$ cat config.mk
export PLATFORM = asap7
export DESIGN_NAME = mio_uart_tx_flat
export DESIGN_NICKNAME = d
export VERILOG_FILES = /design/src/rtl/mio_uart_pkg.sv /design/src/rtl/mio_uart_tx_if.sv /design/src/rtl/mio_uart_tx_sync_fifo.sv /design/src/rtl/mio_uart_tx.sv /design/src/flat_wrapper.sv
export SDC_FILE = /design/constraint.sdc
export NUM_CORES = 1
export LEC_CHECK = 0
export ABC_AREA = 1
export BUFFER_PORTS_ARGS = -buffer_cell BUFx3_ASAP7_75t_R
export CAP_MARGIN = 20
export CORE_AREA = 1 1 14.7 13.6
export CORNER = TC
export CTS_CLUSTER_DIAMETER = 8
export DETAILED_ROUTE_END_ITERATION = 16
export DIE_AREA = 0 0 15.7 14.6
export HOLD_SLACK_MARGIN = 3.0
export PLACE_DENSITY = 0.81
export SLEW_MARGIN = 20
export SYNTH_ARGS = -nofsm -noshare
export SYNTH_HDL_FRONTEND = slang
export SYNTH_SLANG_ARGS = --single-unit
$ cat constraint.sdc
# times in ps, capacitances in fF
create_clock -name clk -period 450 [get_ports clk]
set_input_delay 45 -clock clk [delete_from_list [all_inputs] [get_ports clk]]
set_output_delay 45 -clock clk [all_outputs]
set_load 1 [all_outputs]
$ cat src/rtl/mio_uart_pkg.sv
// Shared types and constants for the MIO UART transmitter: serialiser states,
// status word layout and the control-write flag position.
package mio_uart_pkg;

   typedef enum logic [1:0] {
      S_IDLE  = 2'd0,
      S_START = 2'd1,
      S_DATA  = 2'd2,
      S_STOP  = 2'd3
   } uart_state_e;

   localparam int ST_COUNT_LSB = 0;
   localparam int ST_COUNT_W   = 4;
   localparam int ST_EMPTY     = 4;
   localparam int ST_FULL      = 5;
   localparam int ST_BUSY      = 6;
   localparam int ST_OVF       = 7;

   localparam int CTRL_BIT     = 31;

   function automatic logic [31:0] pack_status(
      input logic                  ovf,
      input logic                  busy,
      input logic                  full,
      input logic                  empty,
      input logic [ST_COUNT_W-1:0] cnt
   );
      logic [31:0] s;
      s = '0;
      s[ST_COUNT_LSB +: ST_COUNT_W] = cnt;
      s[ST_EMPTY]                   = empty;
      s[ST_FULL]                    = full;
      s[ST_BUSY]                    = busy;
      s[ST_OVF]                     = ovf;
      return s;
   endfunction

endpackage

$ cat src/rtl/mio_uart_tx_if.sv
// Bus-side connection of the UART transmitter: write strobe/data from the
// decoder, status word and completion interrupt back to the CPU side.
interface mio_uart_tx_if;
   logic        uart_we;
   logic [31:0] P_Data;
   logic [31:0] status;
   logic        irq;

   modport master (output uart_we, output P_Data, input status, input irq);
   modport slave  (input uart_we, input P_Data, output status, output irq);
endinterface

$ cat src/rtl/mio_uart_tx_sync_fifo.sv
// Small synchronous FIFO with a registered occupancy count; the head entry is
// visible combinationally so the consumer can take it on the pop edge.
module sync_fifo #(
   parameter int WIDTH = 8,
   parameter int DEPTH = 8
) (
   input  logic                     clk,
   input  logic                     rst,
   input  logic                     push_i,
   input  logic [WIDTH-1:0]         din_i,
   input  logic                     pop_i,
   output logic [WIDTH-1:0]         dout_o,
   output logic [$clog2(DEPTH):0]   count_o,
   output logic                     full_o,
   output logic                     empty_o
);
   localparam int AW = $clog2(DEPTH);
   localparam int CW = AW + 1;

   logic [WIDTH-1:0] mem_q [DEPTH];
   logic [AW-1:0]    wr_ptr_q, wr_ptr_d;
   logic [AW-1:0]    rd_ptr_q, rd_ptr_d;
   logic [CW-1:0]    count_q, count_d;
   logic             do_push;
   logic             do_pop;

   assign full_o  = (count_q == CW'(DEPTH));
   assign empty_o = (count_q == '0);
   assign count_o = count_q;
   assign dout_o  = mem_q[rd_ptr_q];

   // Qualification uses the pre-edge count, so a push on full is lost even
   // when a pop frees a slot on the same edge.
   assign do_push = push_i && !full_o;
   assign do_pop  = pop_i && !empty_o;

   always_comb begin
      wr_ptr_d = wr_ptr_q;
      rd_ptr_d = rd_ptr_q;
      count_d  = count_q;
      if (do_push) wr_ptr_d = wr_ptr_q + AW'(1);
      if (do_pop)  rd_ptr_d = rd_ptr_q + AW'(1);
      if (do_push && !do_pop)      count_d = count_q + CW'(1);
      else if (do_pop && !do_push) count_d = count_q - CW'(1);
   end

   always_ff @(posedge clk) begin
      if (do_push) mem_q[wr_ptr_q] <= din_i;
   end

   always_ff @(posedge clk) begin
      if (rst) begin
         wr_ptr_q <= '0;
         rd_ptr_q <= '0;
         count_q  <= '0;
      end else begin
         wr_ptr_q <= wr_ptr_d;
         rd_ptr_q <= rd_ptr_d;
         count_q  <= count_d;
      end
   end

endmodule

$ cat src/rtl/mio_uart_tx.sv
// Memory-mapped 8N1 UART transmitter: buffers CPU bytes in a FIFO, serialises
// them LSB first on tx, reports status and pulses irq when fully drained.
module mio_uart_tx #(
   parameter int BAUD_DIV   = 868,
   parameter int FIFO_DEPTH = 8
) (
   input  logic          clk,
   input  logic          rst,
   mio_uart_tx_if.slave  bus,
   output logic          tx
);
   import mio_uart_pkg::*;

   localparam int          CW        = $clog2(FIFO_DEPTH) + 1;
   localparam logic [15:0] BAUD_LAST = 16'(BAUD_DIV - 1);

   uart_state_e state_q, state_d;
   logic [15:0] baud_q, baud_d;
   logic [2:0]  bit_q, bit_d;
   logic [7:0]  shift_q, shift_d;
   logic        tx_q, tx_d;
   logic        fin_q, fin_d;
   logic        irq_q;
   logic        ovf_q, ovf_d;

   logic          wr_data;
   logic          wr_ctrl;
   logic          push;
   logic          pop;
   logic          tick;
   logic [7:0]    fifo_head;
   logic [CW-1:0] fifo_count;
   logic          fifo_full;
   logic          fifo_empty;
   logic          unused_pdata;

   assign wr_data      = bus.uart_we && !bus.P_Data[CTRL_BIT];
   assign wr_ctrl      = bus.uart_we &&  bus.P_Data[CTRL_BIT];
   assign push         = wr_data && !fifo_full;
   assign unused_pdata = ^bus.P_Data[30:8];

   sync_fifo #(
      .WIDTH (8),
      .DEPTH (FIFO_DEPTH)
   ) u_fifo (
      .clk     (clk),
      .rst     (rst),
      .push_i  (push),
      .din_i   (bus.P_Data[7:0]),
      .pop_i   (pop),
      .dout_o  (fifo_head),
      .count_o (fifo_count),
      .full_o  (fifo_full),
      .empty_o (fifo_empty)
   );

   always_comb begin
      ovf_d = ovf_q;
      if (wr_ctrl)                      ovf_d = 1'b0;
      else if (wr_data && fifo_full)    ovf_d = 1'b1;
   end

   assign tick = (baud_q == BAUD_LAST);

   always_comb begin
      state_d = state_q;
      baud_d  = baud_q;
      bit_d   = bit_q;
      shift_d = shift_q;
      pop     = 1'b0;
      fin_d   = 1'b0;
      tx_d    = 1'b1;
      case (state_q)
         S_IDLE: begin
            if (!fifo_empty) begin
               pop     = 1'b1;
               shift_d = fifo_head;
               baud_d  = '0;
               state_d = S_START;
            end
         end
         S_START: begin
            tx_d   = 1'b0;
            baud_d = tick ? '0 : baud_q + 16'd1;
            if (tick) begin
               bit_d   = '0;
               state_d = S_DATA;
            end
         end
         S_DATA: begin
            tx_d   = shift_q[0];
            baud_d = tick ? '0 : baud_q + 16'd1;
            if (tick) begin
               shift_d = {1'b0, shift_q[7:1]};
               if (bit_q == 3'd7) state_d = S_STOP;
               else               bit_d   = bit_q + 3'd1;
            end
         end
         S_STOP: begin
            baud_d = tick ? '0 : baud_q + 16'd1;
            if (tick) begin
               // Chain straight into the next start bit when more data waits.
               if (!fifo_empty) begin
                  pop     = 1'b1;
                  shift_d = fifo_head;
                  state_d = S_START;
               end else begin
                  fin_d   = 1'b1;
                  state_d = S_IDLE;
               end
            end
         end
         default: state_d = S_IDLE;
      endcase
   end

   // tx and irq are retimed one cycle behind the state so the line is glitch
   // free; fin_q then delays irq to sit just after the stop bit on the wire.
   always_ff @(posedge clk) begin
      if (rst) begin
         state_q <= S_IDLE;
         baud_q  <= '0;
         bit_q   <= '0;
         shift_q <= '0;
         tx_q    <= 1'b1;
         fin_q   <= 1'b0;
         irq_q   <= 1'b0;
         ovf_q   <= 1'b0;
      end else begin
         state_q <= state_d;
         baud_q  <= baud_d;
         bit_q   <= bit_d;
         shift_q <= shift_d;
         tx_q    <= tx_d;
         fin_q   <= fin_d;
         irq_q   <= fin_q;
         ovf_q   <= ovf_d;
      end
   end

   assign tx         = tx_q;
   assign bus.irq    = irq_q;
   assign bus.status = pack_status(ovf_q, (state_q != S_IDLE), fifo_full,
                                   fifo_empty, ST_COUNT_W'(fifo_count));

endmodule

$ cat src/flat_wrapper.sv
// flat-port wrapper written by rule: the top's interface ports become plain ports
module mio_uart_tx_flat import mio_uart_pkg::*;
#(
   parameter int BAUD_DIV   = 868,
   parameter int FIFO_DEPTH = 8
)
  (clk, rst, tx, bus_uart_we, bus_P_Data, bus_status, bus_irq);
  mio_uart_tx_if bus_i ();
  input  logic clk;
  input  logic rst;
  output logic tx;
  input wire logic [$bits(bus_i.uart_we)-1:0] bus_uart_we;
  input wire logic [$bits(bus_i.P_Data)-1:0] bus_P_Data;
  output wire logic [$bits(bus_i.status)-1:0] bus_status;
  output wire logic [$bits(bus_i.irq)-1:0] bus_irq;
  assign bus_i.uart_we = bus_uart_we;
  assign bus_i.P_Data = bus_P_Data;
  assign bus_status = bus_i.status;
  assign bus_irq = bus_i.irq;
  mio_uart_tx #(.BAUD_DIV(BAUD_DIV), .FIFO_DEPTH(FIFO_DEPTH)) u_core (.clk(clk), .rst(rst), .bus(bus_i), .tx(tx));
endmodule
==> results of run 1 <==
==> kinds of logic (layout without fill, tap and decap cells) <==
logic type | count (synthesis) | after routing | synth area share (%)
compound gates | 215 | 215 | 25.4
fa+ha+maj | 1 | 1 | 0.246
buf+inv | 119 | 105 | 10.9
flops | 110 | 110 | 38.7
other cells | 1 | 24 | 0.0528
simple gates | 219 | 219 | 24.7
==> placed cells by master (no fill, tap or decap), types with 3 or more instances in the layout <==
cell,netlist,final
AND2x2,14,14
AO21x2,12,12
OR4x1,4,4
BUFx3,2,26
AND5x1,3,3
INVx2,6,6
DFFHQNx1,110,110
NAND2x2,3,3
OA21x2,24,24
OR3x1,9,9
BUFx4,0,9
OA211x2,6,6
OAI21x1,23,23
INVx3,2,4
AND3x1,29,29
NOR3x1,3,3
NOR2x1,75,75
TIELOx1,1,24
NAND2x1,64,64
INVx1,45,45
AO21x1,122,122
BUFx2,45,9
NOR2x2,4,4
AND4x1,3,3
AOI21x1,24,24
NAND3x1,5,5
==> through the flow <==
step                      utilization [%]  area, µm²
after floorplan                         -       83.9
after global placement               48.5       82.3
after detailed placement             48.5       82.3
after CTS                            50.1       85.1
after global routing                 50.1       85.1
final                                50.1       85.1
==> cell type report <==
cell class                      instances  area, µm²  share of cell area [%]
Inverter                               54       2.55                    3.00
Clock buffer                           10       1.04                    1.22
Clock inverter                          6       1.02                    1.20
Tap cell                               92       2.68                    3.15
Timing Repair Buffer                   35       2.93                    3.45
Multi-Input combinational cell        435       41.7                    49.0
Sequential cell                       110       32.1                    37.7
Tie cell                               24       1.05                    1.23
==> worst reg2reg max path, stage delays in order, from the launching register on <==
cell	delay (ps)
DFFHQNx1	94
NAND2x2	53
NAND2x2	23
NAND2x2	27
INVx2	17
AOI21x1	36
FAx1	41
NAND2x1	23
AO21x1	21
NAND2x1	13
AND2x2	22
NOR2x1	11
==> worst min-delay path by stage <==
stage                   start             end
6_report       bus_P_Data[31]    u_core.ovf_q
5_1_grt        bus_P_Data[31]    u_core.ovf_q
3_5_place_dp     u_core.fin_q  u_core.bus.irq
4_1_cts        bus_P_Data[31]    u_core.ovf_q
3_3_place_gp     u_core.fin_q  u_core.bus.irq
2_1_floorplan    u_core.fin_q  u_core.bus.irq
==> power by group through the flow <==
stage                     Combinational (mW)  Clock [mW]  Sequential, mW
after CTS                              0.450       0.154           0.442
after floorplan                        0.414           0           0.446
after global placement                 0.438           0           0.454
final                                  0.448       0.154           0.442
after detailed placement               0.446           0           0.456
after global routing                   0.470       0.163           0.446
==> per-layer routing <==
metal  part of all wire, %  track usage (%)
M2                      39             16.6
M3                      49             15.6
M4                     8.5             1.95
M5                     2.5             2.24
M6                       0                0
M7                       0                0
==> state kept, by name, summed over array words and instances (netlist names), named ones only <==
| register | flops |
|---|---|
| u_core.u_fifo.mem_q | 64 |
| u_core.baud_q | 16 |
| u_core.shift_q | 8 |
| u_core.u_fifo.count_o | 4 |
| u_core.bit_q | 3 |
| u_core.u_fifo.rd_ptr_q | 3 |
| u_core.u_fifo.wr_ptr_q | 3 |
| u_core.state_q | 2 |
| u_core.bus.irq | 1 |
| u_core.fin_q | 1 |
| u_core.ovf_q | 1 |
| u_core.tx | 1 |
==> impl_metrics.py, run 1 <==
metrics = {
    "power": {
        "vdd_drop_max_mv": 3.03,
        "p_sw_share_pct": 38.5,
        "p_leak_nw": 71.5,
        "total_power_mw": 1.04,
        "power_density_nw_per_um2": 12300,
        "clkPwrFrac_pct": 14.7,
        "comb_power_share_pct": 43.0,
        "power.switching_mw": 0.402,
        "p_seq_share_pct": 42.3,
        "internal-power_mw": 0.642,
    },
    "min_path": {
        "min_path_type": "input pin to register",
        "min_delay_path_depth": 3,
    },
    "sta": {
        "tns_ps": 0,
        "finalCritPeriodShare_pct": 87.3,
        "hold_viol": 0,
        "setup_viol": 0,
        "hold_ws_ps": 8.61,
        "fmax_mhz": 2540,
        "worst_slack_ps": 57.0,
        "relSlewSlack_pct": 32.3,
        "finClkSkew_ps": 5.33,
        "drv_slew": 0,
        "rsz0062_at_grt": "false",
        "tightest_slew_ps": 217,
        "period_needed_ps": 393,
    },
    "clock_network": {
        "htree_levels": 3,
        "cts_tree": "done",
        "clkSlewWorstSetupHoldPaths_ps": 33,
        "ctsHoldBuffers": 9,
        "cts_root_buffer": "BUFx4",
        "clock_latency_ps": 69,
        "cts_buffer_depth": 2,
        "cts.sinks": 110,
        "cts_setup_buffers": 0,
        "cts_buffers": 9,
        "ctsResizeCount": 0,
    },
    "logic_synthesis": {
        "syn_avg_cell_area_um2": 0.125,
        "yosysUniqueCellTypes": 35,
        "synthTopCellsByArea": "DFFHQNx1, AO21x1, NOR2x1",
        "ys.flop_type": "DFFHQNx1",
        "synthTopCellsByCount": "AO21x1, DFFHQNx1, NOR2x1",
        "synth_top_area_share_pct": 38.7,
        "synth_area_um2": 82.9,
        "ys_seq_area_share_pct": 38.7,
        "async_reset_ff_share_pct": 0,
        "ys_seq_elements": 110,
        "yosys.cell_count.top_type": "AO21x1",
        "yosysTopAreaCell": "DFFHQNx1",
        "synth_warnings": 1,
        "syn_inst": 665,
    },
    "floorplan": {
        "io_pins": 69,
        "fp.dieH_um": 14.6,
        "dieArea_um2": 229,
        "core_um2": 170,
        "start_util_pct": 48.9,
        "die_w_um": 15.7,
        "rows": 46,
    },
    "drt": {
        "drtPass1Iterations": 3,
        "wirelength_mm": 1.37,
        "avgViaCountPerCell": 6.94,
        "dr.first_iter.drc_count": 61,
        "dr_wl_m3_um": 679,
        "wl_m2_um": 542,
        "wl_m4_um": 117,
        "vias": 5316,
        "wire_per_inst_um": 1.79,
        "route.antenna.remaining_nets": 0,
        "drc": 0,
    },
    "final_layout": {
        "final_cell_count_no_fill": 766,
        "drive_gt1_share_pct": 18.7,
        "area_growth_pct": 2.60,
        "antenna_cells": 0,
        "num-fill-cells": 806,
        "nNetsFinal": 705,
    },
    "worst_setup_path": {
        "cp_num_cells": 11,
        "slowest_delay_ps": 94,
        "cp-startpoint": "u_core.state_q[0]",
        "rr_endpoint": "u_core.u_fifo.count_o[2]",
        "arrival_ps": 449,
        "cp_data_required_time_ps": 506,
        "path_class": "register to register",
        "crit_end": "u_core.u_fifo.count_o[2]",
        "worst-path-max-fanout": 10,
        "worstRegToRegCells": 11,
        "r2r_slack_ps": 57,
        "crit_path_end_kind": "register",
        "critical_path_buf_inv_count": 1,
        "r2r_start": "u_core.state_q[0]",
        "cp-start-kind": "register",
        "worst_path_max_delay_cell": "DFFHQNx1",
        "cp_top_family": "simple AND/OR/NAND/NOR gates",
        "cp_cell_sequence": "NAND2x2, NAND2x2, NAND2x2, INVx2, AOI21x1, FAx1, NAND2x1, AO21x1, NAND2x1, AND2x2, NOR2x1",
        "cpMostUsedCell": "NAND2x2",
    },
    "placement": {
        "dpl_worst_slack_ps": 61.3,
        "io_buffers": 21,
        "gp_congestion": 0.540,
        "dp.final_hpwl_um": 974,
        "dp_cells": 741,
    },
    "grt": {
        "first_global_vias": 5105,
        "grt_pass1_wl_mm": 2.28,
        "grt_overflow_total": 0,
        "track_usage_pct": 7.51,
        "grt_max_degree": 31,
    },
    "status": {
        "status": "finished clean",
    },
    "flow_run": {
        "cap_violations": 0,
    },
}
Note: power is estimated with default switching activity, not from simulation.
==> run 2, diff against run 1 <==
- PLACE_DENSITY: 0.81 -> 0.71
==> run 2 against run 1 <==
Non-clock buffer count up 1. Critical path depth unchanged. Core utilization up 0.30 points. First-iteration DRC count up 48%. Final cell count up 0.13%. Clock skew up 2.1 ps. Hold slack better by 1.4 ps. Worst setup slack better by 0.72 ps. Clock-buffer cell count unchanged. Routed wire length up 0.51%. Die area unchanged.
==> impl_metrics.py, run 2 (synthesis results as in run 1) <==
metrics = {
    "status": {
        "status": "finished clean",
    },
    "sta": {
        "period_needed_ps": 392,
        "drv_slew": 0,
        "fmax_mhz": 2550,
        "tightest_slew_ps": 226,
        "relSlewSlack_pct": 29.3,
        "hold_ws_ps": 10.0,
        "finClkSkew_ps": 7.46,
        "tns_ps": 0,
        "rsz0062_at_grt": "false",
        "finalCritPeriodShare_pct": 87.2,
        "hold_viol": 0,
        "setup_viol": 0,
    },
    "final_layout": {
        "antenna_cells": 0,
        "drive_gt1_share_pct": 18.8,
        "nNetsFinal": 706,
        "reg_top3": "u_core.u_fifo.mem_q (64), u_core.baud_q (16), u_core.shift_q (8)",
        "area_growth_pct": 3.22,
        "top_register": "u_core.u_fifo.mem_q",
        "largest_reg_flops": 64,
        "final_cell_mix": "AO21x1, DFFHQNx1, NOR2x1, NAND2x1, INVx1",
        "final_common_cell": "AO21x1",
    },
    "min_path": {
        "min_path_type": "input pin to register",
    },
    "flow_run": {
        "cap_violations": 0,
    },
    "clock_network": {
        "htree_levels": 3,
        "cts_root_buffer": "BUFx4",
        "cts_buffers": 9,
        "cts_tree": "done",
        "cts.sinks": 110,
        "cts_buffer_depth": 2,
        "clkSlewWorstSetupHoldPaths_ps": 35,
        "clock_latency_ps": 72,
        "ctsResizeCount": 0,
    },
    "drt": {
        "route.antenna.remaining_nets": 0,
        "wire_per_inst_um": 1.80,
        "vias": 5260,
        "wirelength_mm": 1.38,
        "avgViaCountPerCell": 6.86,
        "drc": 0,
        "dr.first_iter.drc_count": 90,
        "drtPass1Iterations": 3,
    },
    "grt": {
        "grt_overflow_total": 0,
        "grt_max_degree": 31,
        "grt_pass1_wl_mm": 2.29,
        "first_global_vias": 5045,
        "track_usage_pct": 7.64,
    },
    "worst_setup_path": {
        "cpMostUsedCell": "NAND2x2",
        "cp_top_family": "simple AND/OR/NAND/NOR gates",
        "worst-path-max-fanout": 10,
        "slowest_delay_ps": 99,
        "crit_path_end_kind": "register",
        "cp_data_required_time_ps": 507,
        "cp-start-kind": "register",
        "worst_path_max_delay_cell": "DFFHQNx1",
        "path_class": "register to register",
        "cp_cell_sequence": "NAND2x2, NAND2x2, NAND2x2, INVx2, AOI21x1, FAx1, NOR2x1, NAND3x1, NAND2x1, AND2x2, NOR2x1",
        "critical_path_buf_inv_count": 1,
        "arrival_ps": 449,
    },
    "floorplan": {
        "die_w_um": 15.7,
        "start_util_pct": 48.9,
        "fp.dieH_um": 14.6,
        "core_um2": 170,
        "dieArea_um2": 229,
        "rows": 46,
        "io_pins": 69,
    },
    "power": {
        "p_leak_nw": 72.1,
        "power_density_nw_per_um2": 12400,
        "vdd_drop_max_mv": 3.07,
        "total_power_mw": 1.06,
    },
    "placement": {
        "io_buffers": 21,
        "gp_congestion": 0.550,
        "dp.final_hpwl_um": 948,
    },
}
[run 2: cell count changes in the layout (fill, tap and decap cells not counted), sizes merged]
cell / change
BUF: +1
CKINVDC: +1
INV: -1
[run 2: path summary, 6_finish.rpt]
check / from / to / slack [ps] / depth (start not counted)
setup reg to reg: u_core.state_q[0] / u_core.u_fifo.count_o[2] / 58 / 11
setup / recovery: u_core.state_q[0] / u_core.u_fifo.count_o[2] / 58 / 11
hold reg to reg: u_core.fin_q / u_core.bus.irq / 49 / 1
hold / removal: bus_uart_we / u_core.ovf_q / 10 / 3
[run 2: per-stage QoR]
step / util, % / worst slack, ps / area [µm²] / std cells
CTS: 50.4 / 58.2 / 85.5 / 766
detailed placement: 48.5 / 59.4 / 82.3 / 741
floorplan: - / 101 / 83.9 / 688
global placement: 48.5 / 65.6 / 82.3 / 741
global route: 50.4 / 39.0 / 85.6 / 767
finish: 50.4 / 57.7 / 85.6 / 767
[run 2: where the power goes]
group / switching, mW / internal, mW / total (mW)
clock network: 0.113 / 0.0577 / 0.171
registers: 0.0467 / 0.394 / 0.441
logic: 0.250 / 0.198 / 0.449
total: 0.410 / 0.650 / 1.06
[run 2: tightest hold or removal path, cell delays in order]
cell	delay [ps]
BUFx3	13
INVx1	8
OA211x2	31
[run 2: final cells by class]
class                           instances  area [µm²]
Clock buffer                           10        1.12
Fill cell                             865        84.1
Timing Repair Buffer                   36        3.00
Tap cell                               92        2.68
Tie cell                               24        1.05
Inverter                               54        2.55
Sequential cell                       110        32.1
Clock inverter                          6        1.37
Multi-Input combinational cell        435        41.7
[run 2: routing by layer]
layer	GRT usage, %	part of all wire, %	routed length [µm]
M6	0	0	0
M2	16.6	40	556
M3	16.1	50	691
M5	1.99	2.5	34
M4	2.22	7.1	98
M7	0	0	0
[run 2: repair_timing]
action	in CTS	in global routing
hold buffers	9	1
endpoints found under the setup margin	0	0
endpoints found under the hold margin	75	1
setup buffers	0	0
==> run 3, diff against run 2 <==
- BUFFER_PORTS_ARGS: -buffer_cell BUFx3_ASAP7_75t_R -> default
- CORE_AREA: 1 1 14.7 13.6 -> 1 1 13.5 12.5
- DIE_AREA: 0 0 15.7 14.6 -> 0 0 14.5 13.5
- DONT_BUFFER_PORTS: default -> 1
- PLACE_DENSITY: 0.71 -> 0.78
- clock period: 450 -> 390 ps (I/O delays scaled with it)
==> run 3 against run 2 <==
First-iteration DRC count up 28%. Core utilization up 9.4 points. Sequential share of layout area up 0.42 points. Sequential cell count unchanged. Final cell count down 0.78%. Clock skew down 1.1 ps. Combinational power up 14%. Routed wire length up 0.29%. Design area down 1.1%. Hold slack worse by 5.8 ps. Largest power group unchanged. Highest routed layer unchanged.
==> impl_metrics.py, run 3 (synthesis results as in run 1) <==
metrics = {
    "final_layout": {
        "antenna_cells": 0,
        "num-fill-cells": 735,
        "drive_gt1_share_pct": 19.1,
        "nNetsFinal": 708,
        "final_common_cell": "AO21x1",
        "top_register": "u_core.u_fifo.mem_q",
        "area_growth_pct": 2.08,
        "final_cell_mix": "AO21x1, DFFHQNx1, NOR2x1, NAND2x1, INVx1",
        "largest_reg_flops": 64,
        "reg_top3": "u_core.u_fifo.mem_q (64), u_core.baud_q (16), u_core.shift_q (8)",
    },
    "clock_network": {
        "cts_tree": "done",
        "clkSlewWorstSetupHoldPaths_ps": 33,
        "cts_buffer_depth": 2,
        "cts_root_buffer": "BUFx4",
        "ctsResizeCount": 0,
        "cts.sinks": 110,
        "clock_latency_ps": 69,
        "htree_levels": 3,
        "cts_buffers": 9,
    },
    "flow_run": {
        "cap_violations": 0,
    },
    "drt": {
        "vias": 5337,
        "wl_m2_um": 534,
        "drc": 0,
        "drtPass1Iterations": 2,
        "highest_layer": "M5",
        "wire_per_inst_um": 1.82,
        "wirelength_mm": 1.39,
        "wl_m4_um": 119,
        "avgViaCountPerCell": 7.01,
        "route.antenna.remaining_nets": 0,
        "dr_wl_m3_um": 697,
        "dr.first_iter.drc_count": 115,
    },
    "sta": {
        "drv_slew": 0,
        "relSlewSlack_pct": 36.5,
        "finalCritPeriodShare_pct": 90.9,
        "rsz0062_at_grt": "false",
        "tns_ps": 0,
        "finClkSkew_ps": 6.37,
        "fmax_mhz": 2820,
        "tightest_slew_ps": 203,
        "period_needed_ps": 355,
        "setup_viol": 0,
        "hold_viol": 0,
    },
    "worst_setup_path": {
        "cp_cell_sequence": "NOR2x2, NAND2x1, NOR2x1, INVx1, OAI21x1, AOI21x1, FAx1, NAND2x1, AO21x1, NAND2x1, AND2x2, NOR2x1",
        "crit_path_end_kind": "register",
        "path_class": "register to register",
        "r2r_slack_ps": 35,
        "worstRegToRegCells": 12,
        "arrival_ps": 411,
        "slowest_delay_ps": 70,
        "cp_num_cells": 12,
        "critical_path_buf_inv_count": 1,
        "cpMostUsedCell": "NAND2x1",
        "cp-start-kind": "register",
        "cp_top_family": "simple AND/OR/NAND/NOR gates",
        "cp_data_required_time_ps": 446,
        "r2r_start": "u_core.baud_q[0]",
        "cp-startpoint": "u_core.baud_q[0]",
        "worst_path_max_delay_cell": "DFFHQNx1",
        "worst-path-max-fanout": 6,
    },
    "placement": {
        "dp.final_hpwl_um": 952,
        "gp_congestion": 0.539,
        "io_buffers": 0,
    },
    "power": {
        "power_density_nw_per_um2": 14100,
        "total_power_mw": 1.19,
        "vdd_drop_max_mv": 4.56,
        "p_leak_nw": 71.4,
    },
    "grt": {
        "grt_pass1_wl_mm": 2.27,
        "first_global_vias": 5004,
        "track_usage_pct": 8.85,
        "grt_max_degree": 31,
        "grt_overflow_total": 0,
    },
    "floorplan": {
        "io_pins": 69,
        "start_util_pct": 58.6,
        "core_um2": 141,
        "rows": 42,
        "die_w_um": 14.5,
        "dieArea_um2": 196,
        "fp.dieH_um": 13.5,
    },
    "status": {
        "status": "finished clean",
    },
    "min_path": {
        "min_delay_path_depth": 2,
        "min_path_type": "input pin to register",
        "min_from": "rst",
    },
}
-- run 3: changes by cell type in the layout (fill, tap and decap cells not counted), sizes merged --
cell / delta
BUF: +3
CKINVDC: -2
INV: +1
-- run 3: layout make-up --
cell class | instances | area (µm²) | share of cell area [%]
Clock buffer | 11 | 1.15 | 1.36
Clock inverter | 5 | 0.714 | 0.844
Inverter | 54 | 2.55 | 3.02
Multi-Input combinational cell | 435 | 41.7 | 49.3
Sequential cell | 110 | 32.1 | 37.9
Tap cell | 84 | 2.45 | 2.89
Tie cell | 24 | 1.05 | 1.24
Timing Repair Buffer | 38 | 2.92 | 3.45
-- run 3: final timing paths --
kind / to
max: u_core.u_fifo.count_o[2]
min: u_core.bit_q[2]
max reg2reg: u_core.u_fifo.count_o[2]
min reg2reg: u_core.bus.irq
-- run 3: what timing repair did --
action	CTS	global route
hold buffers	28	0
endpoints found under the hold margin	79	0
setup buffers	0	0
-- run 3: routing by layer --
layer	track usage (%)	up-vias
M1	-	2161
M2	19.6	2872
M3	18.7	268
M4	2.67	36
M5	1.87	0
M6	0	0
M7	0	-
-- run 3: power by group --
group	internal [mW]	total (mW)	switching, mW
Clock	0.0594	0.176	0.117
Sequential	0.455	0.505	0.0500
Combinational	0.221	0.512	0.291
-- run 3: per-stage QoR --
| step | cell area [µm²] | utilization (%) | worst slack, ps | cells | hold slack [ps] |
|---|---|---|---|---|---|
| after CTS | 84.6 | 59.8 | 35.7 | 761 | 4.29 |
| after global placement | 80.7 | 57.1 | 43.7 | 717 | 36.0 |
| after global routing | 84.6 | 59.8 | 21.5 | 761 | 4.03 |
| after detailed placement | 80.7 | 57.1 | 37.0 | 717 | 36.3 |
| after floorplan | 83.9 | - | 41.5 | 688 | 47.2 |
| final | 84.6 | 59.8 | 35.4 | 761 | 4.16 |
